**src/rtl/mem_port_arbiter.sv**
```systemverilog
// Arbitrates fetch and data requesters onto one synchronous-read memory port.
// Grant/stall are combinational; read data returns one cycle after the grant.
module mem_port_arbiter #(
  parameter int ADDR_W       = 32,
  parameter int DATA_W       = 32,
  parameter int MAX_D_STREAK = 4
) (
  input  logic              clk,
  input  logic              reset,
  input  logic              if_req_i,
  input  logic [ADDR_W-1:0] if_addr_i,
  output logic [DATA_W-1:0] if_rdata_o,
  output logic              if_valid_o,
  input  logic              dm_req_i,
  input  logic              dm_we_i,
  input  logic [ADDR_W-1:0] dm_addr_i,
  input  logic [DATA_W-1:0] dm_wdata_i,
  output logic [DATA_W-1:0] dm_rdata_o,
  output logic              dm_valid_o,
  output logic              mem_en_o,
  output logic              mem_we_o,
  output logic [ADDR_W-1:0] mem_addr_o,
  output logic [DATA_W-1:0] mem_wdata_o,
  input  logic [DATA_W-1:0] mem_rdata_i,
  output logic              stallf_o,
  output logic              stallm_o,
  output logic [31:0]       if_conflict_cnt_o,
  output logic [31:0]       dm_conflict_cnt_o
);

  typedef enum logic [1:0] {OWN_NONE, OWN_IF, OWN_DM} owner_e;

  localparam logic [3:0] STREAK_MAX = 4'(MAX_D_STREAK);

  logic [3:0]        streak_q, streak_d;
  owner_e            owner_q, owner_d;
  logic              is_store_q, is_store_d;
  logic [DATA_W-1:0] if_hold_q, dm_hold_q;
  logic [31:0]       if_cnt_q, if_cnt_d, dm_cnt_q, dm_cnt_d;
  logic              if_grant, dm_grant, dm_load_vld;

  // Data has priority until it has starved a waiting fetch MAX_D_STREAK times.
  assign if_grant = ~reset & if_req_i & (~dm_req_i | (streak_q == STREAK_MAX));
  assign dm_grant = ~reset & dm_req_i & ~if_grant;

  assign mem_en_o    = if_grant | dm_grant;
  assign mem_we_o    = dm_grant & dm_we_i;
  assign mem_addr_o  = if_grant ? if_addr_i : dm_addr_i;
  assign mem_wdata_o = dm_wdata_i;

  assign stallf_o = ~reset & if_req_i & ~if_grant;
  assign stallm_o = ~reset & dm_req_i & ~dm_grant;

  // Masking with reset drops the return of a grant made just before reset.
  assign if_valid_o  = ~reset & (owner_q == OWN_IF);
  assign dm_valid_o  = ~reset & (owner_q == OWN_DM);
  assign dm_load_vld = dm_valid_o & ~is_store_q;

  assign if_rdata_o = reset ? '0 : (if_valid_o  ? mem_rdata_i : if_hold_q);
  assign dm_rdata_o = reset ? '0 : (dm_load_vld ? mem_rdata_i : dm_hold_q);

  assign if_conflict_cnt_o = if_cnt_q;
  assign dm_conflict_cnt_o = dm_cnt_q;

  always_comb begin
    streak_d   = streak_q;
    owner_d    = OWN_NONE;
    is_store_d = 1'b0;
    if (if_grant || !if_req_i) begin
      streak_d = '0;
    end else if (dm_grant) begin
      streak_d = streak_q + 4'd1;
    end
    if (if_grant) begin
      owner_d = OWN_IF;
    end else if (dm_grant) begin
      owner_d    = OWN_DM;
      is_store_d = dm_we_i;
    end
    if_cnt_d = (stallf_o && (if_cnt_q != '1)) ? if_cnt_q + 32'd1 : if_cnt_q;
    dm_cnt_d = (stallm_o && (dm_cnt_q != '1)) ? dm_cnt_q + 32'd1 : dm_cnt_q;
  end

  always_ff @(posedge clk) begin
    if (reset) begin
      streak_q   <= '0;
      owner_q    <= OWN_NONE;
      is_store_q <= 1'b0;
      if_hold_q  <= '0;
      dm_hold_q  <= '0;
      if_cnt_q   <= '0;
      dm_cnt_q   <= '0;
    end else begin
      streak_q   <= streak_d;
      owner_q    <= owner_d;
      is_store_q <= is_store_d;
      if_cnt_q   <= if_cnt_d;
      dm_cnt_q   <= dm_cnt_d;
      if (if_valid_o) begin
        if_hold_q <= mem_rdata_i;
      end
      if (dm_load_vld) begin
        dm_hold_q <= mem_rdata_i;
      end
    end
  end

endmodule

```
**config.mk**
```make
export PLATFORM = ihp-sg13g2
export DESIGN_NAME = mem_port_arbiter
export DESIGN_NICKNAME = d
export VERILOG_FILES = /design/src/rtl/mem_port_arbiter.sv
export SDC_FILE = /design/constraint.sdc
export NUM_CORES = 1
export LEC_CHECK = 0
export BUFFER_PORTS_ARGS = -buffer_cell sg13g2_buf_2
export CORE_AREA = 18 18 188 191
export DETAILED_ROUTE_END_ITERATION = 8
export DIE_AREA = 0 0 206 209
export PLACE_DENSITY = 0.77
export SYNTH_ARGS = -nofsm -noshare
export SYNTH_HDL_FRONTEND = slang
export SYNTH_SLANG_ARGS = --single-unit
```
**constraint.sdc**
```tcl
create_clock -name clk -period 2.8 [get_ports clk]
set_clock_uncertainty 0.15 [all_clocks]
set_input_delay 0.28 -clock clk [delete_from_list [all_inputs] [get_ports clk]]
set_output_delay 0.28 -clock clk [all_outputs]
set_load 0.05 [all_outputs]
```
==> qor.txt <==
Metal4 WL post-DR - 995 um
Setup TNS - 0 ns
Global-route wire length before repair - 49280 um
Final Setup Violations - 0
IO buf count - 266
Main combinational cell family by area after synthesis - simple AND/OR/NAND/NOR gates
Number of inserted diodes - 0
Area growth, synth to finish - 41.16%
Gr usage total - 9.891%
Worst relative slew slack - 73.64%
Vias - 6924
Compound-Gate Fraction of Synth Area - 9.913%
DRC viols - 0
Initial Util - 45.09%
Floorplan core area - 28820 um2
Pwr dens - 298.4 nW/um2
Worst-case clock buffer depth - 3
CP Buf/Inv Count - 6
Startpoint types - input port
Run status - finished with violations
Top FF cell, synth - dfrbpq_1
Metal3 WL - 13600 um
Chip height - 209 um
Crit path max fanout - 8
Die area - 43050 um2
Final slew viol count - 0
Nets - 1410
Sequential share of the synthesized area - 50.89%
Cell taking the most area after synthesis - dfrbpq_1
Minimum clock period - 2.486 ns
CTS tree - done
XOR/XNOR Fraction of Synth Area - 0.4468%
Crit-path cells - dlygate4sd3_1, buf_2, buf_1, nor3_1, nor2b_1, buf_1, buf_1, nand2_1, o21ai_1, buf_2
CTS root buffer - buf_8
Most common cell in the netlist - nand2_1
Avg Synthesized Cell Area - 16.12 um2
Detailed Routing Iterations Pass 1 - 4
Crit share post-route - 88.79%
Yosys warnings - 1
Largest cells by area after synthesis - dfrbpq_1 51%, nand2_1 8.3%, mux2_1 7.5%, a21oi_1 4.8%, o21ai_1 4.7%
Failing checks - fanout limit
Gr ovfl total - 0
Top cell type's share of synthesized area - 50.89%
Top Ports - 331
Synth cell count leaders - 149 x nand2_1, 135 x dfrbpq_1, 72 x buf_1
Mapped Area - 12990 um2
Fmax - 402.2 MHz
Worst-margin pin slew - 0.6610 ns
Final worst slack - 0.3140 ns
Fill cells - 1464
Post-CTS Resized - 0
DRT Metal2 WL - 17670 um
Tap cell count - 0
WL final - 32260 um
Simple logic cell fraction of the synthesized area - 24.88%
CTS Hold Bufs - 36
Antenna viol nets, final - 0
CP top delay family - buffers and inverters
Post-CTS Setup Repair Bufs - 0
RSZ-0062 raised after global routing - no
H-tree depth - 5
Final hold vios - 0
Post-synthesis mux area share - 7.540%
Post-DP HPWL - 25200 um
Routability cong. - 0.5059
CP max stage delay - 0.36 ns
Netlist cell types - 31
WP data required - 2.37 ns
Leak Pwr - 778.2 nW
Max-fanout violation count - 1
Proportion of layout cells with a drive suffix above 1 - 25.12%
CTS Buf Count - 49
Vias in the first global route - 7150
Hold Path Class - flip-flop to flip-flop
Crit Path Category - input port to output port
Vias per cell - 5.401
Critical path capture point type - output port
Worst path arrival time - 2.06 ns
Worst skew pair latency - 0.37 ns
Antenna violations before repair - 0
Iter 0 DRT Violations - 328
Reg clk slew, reported paths - 0.02 ns
Yosys reg bits - 135
Slowest cell on crit path - dlygate4sd3_1
MaxCap Viol Count - 0
Pin count of the biggest net entering global routing - 17
Mapped Cells - 806
Pre-CTS setup slack - 0.7245 ns
WL/cell - 25.16 um
Die X-Extent - 206 um
Worst VDD drop - 0.005662 V
Crit-path most repeated cell - buf_1
Clk sink count - 135
# rows - 45
cell usage in the layout, fill, tap and decap left out:
cell           count
mux2_1            54
nor4_2             1
buf_16            16
nand3_1           18
buf_1             69
nor4_1             9
buf_8             33
nor3_2             4
nand3b_1           1
or2_1              3
nor2_1            43
a221oi_1           2
a21o_1             2
nand2b_1           5
dfrbpq_1         135
or4_1              3
or3_1             29
and3_1             7
o21ai_1           67
nor2b_1           21
tiehi            135
and4_1            11
nand2_1          149
xor2_1             3
and2_1            14
xnor2_1            1
a21oi_1           69
nor3_1            22
buf_2            267
inv_2              1
nand4_1           21
inv_1             31
dlygate4sd3_1     36
tightest hold or removal path: stages, from the launching register on:
cell	delay, ns
dfrbpq_1	0.16
nand2_1	0.03
a21oi_1	0.06
routing by layer:
metal	GRT usage [%]	vias to the layer above	part of all wire, %
Metal1	-	3653	-
Metal2	25.14	3128	55
Metal3	15.05	143	42
Metal4	0.4147	0	3.1
Metal5	0	-	0
final timing paths:
path	from	end	slack (ns)	cells after the start
max	reset	dm_rdata_o[27]	0.31	10
min	if_hold_q[28]	if_hold_q[28]	0.15	2
max reg2reg	dm_conflict_cnt_o[15]	dm_conflict_cnt_o[0]	0.82	5
min reg2reg	if_hold_q[28]	if_hold_q[28]	0.15	2
where the power goes:
part	switching (W)	internal (W)
Sequential	0.00000791	0.00266
Combinational	0.000255	0.000142
Clock	0.000706	0.00170
cell type report:
type | count | area [um2] | share of cell area (%)
tie cells | 135 | 979.8 | 5.341
inverters | 25 | 137.9 | 0.7517
clock inverters | 7 | 38.10 | 0.2077
repair buffers | 372 | 3511 | 19.14
clock buffers | 49 | 1504 | 8.200
flip-flops and latches | 135 | 6613 | 36.05
multi-input cells | 559 | 5559 | 30.31
state kept, by name (all words and copies together) (netlist names):
signal / cells
is_store_q: 1
owner_q: 2
streak_q: 4
if_hold_q: 32
dm_conflict_cnt_o: 32
dm_hold_q: 32
if_conflict_cnt_o: 32
per-stage QoR:
step	cells	total power [W]	hold slack [ns]	area (um2)	utilization (%)
after global routing	1282	0.005626	0.1725	18340	63.64
after detailed placement	1190	0.003051	0.1463	16210	56.25
final	1282	0.005474	0.1520	18340	63.64
after floorplan	940	0.002959	0.1689	13970	-
after CTS	1282	0.005492	0.1535	18340	63.64
after global placement	1190	0.003047	0.1435	16210	56.25
logic make-up after synthesis:
family,after synthesis
compound gates,140
xor+xnor,4
buf+inv,111
flops,135
mux,54
other cells,1
simple gates,361
(Power assumes the default switching activity.)
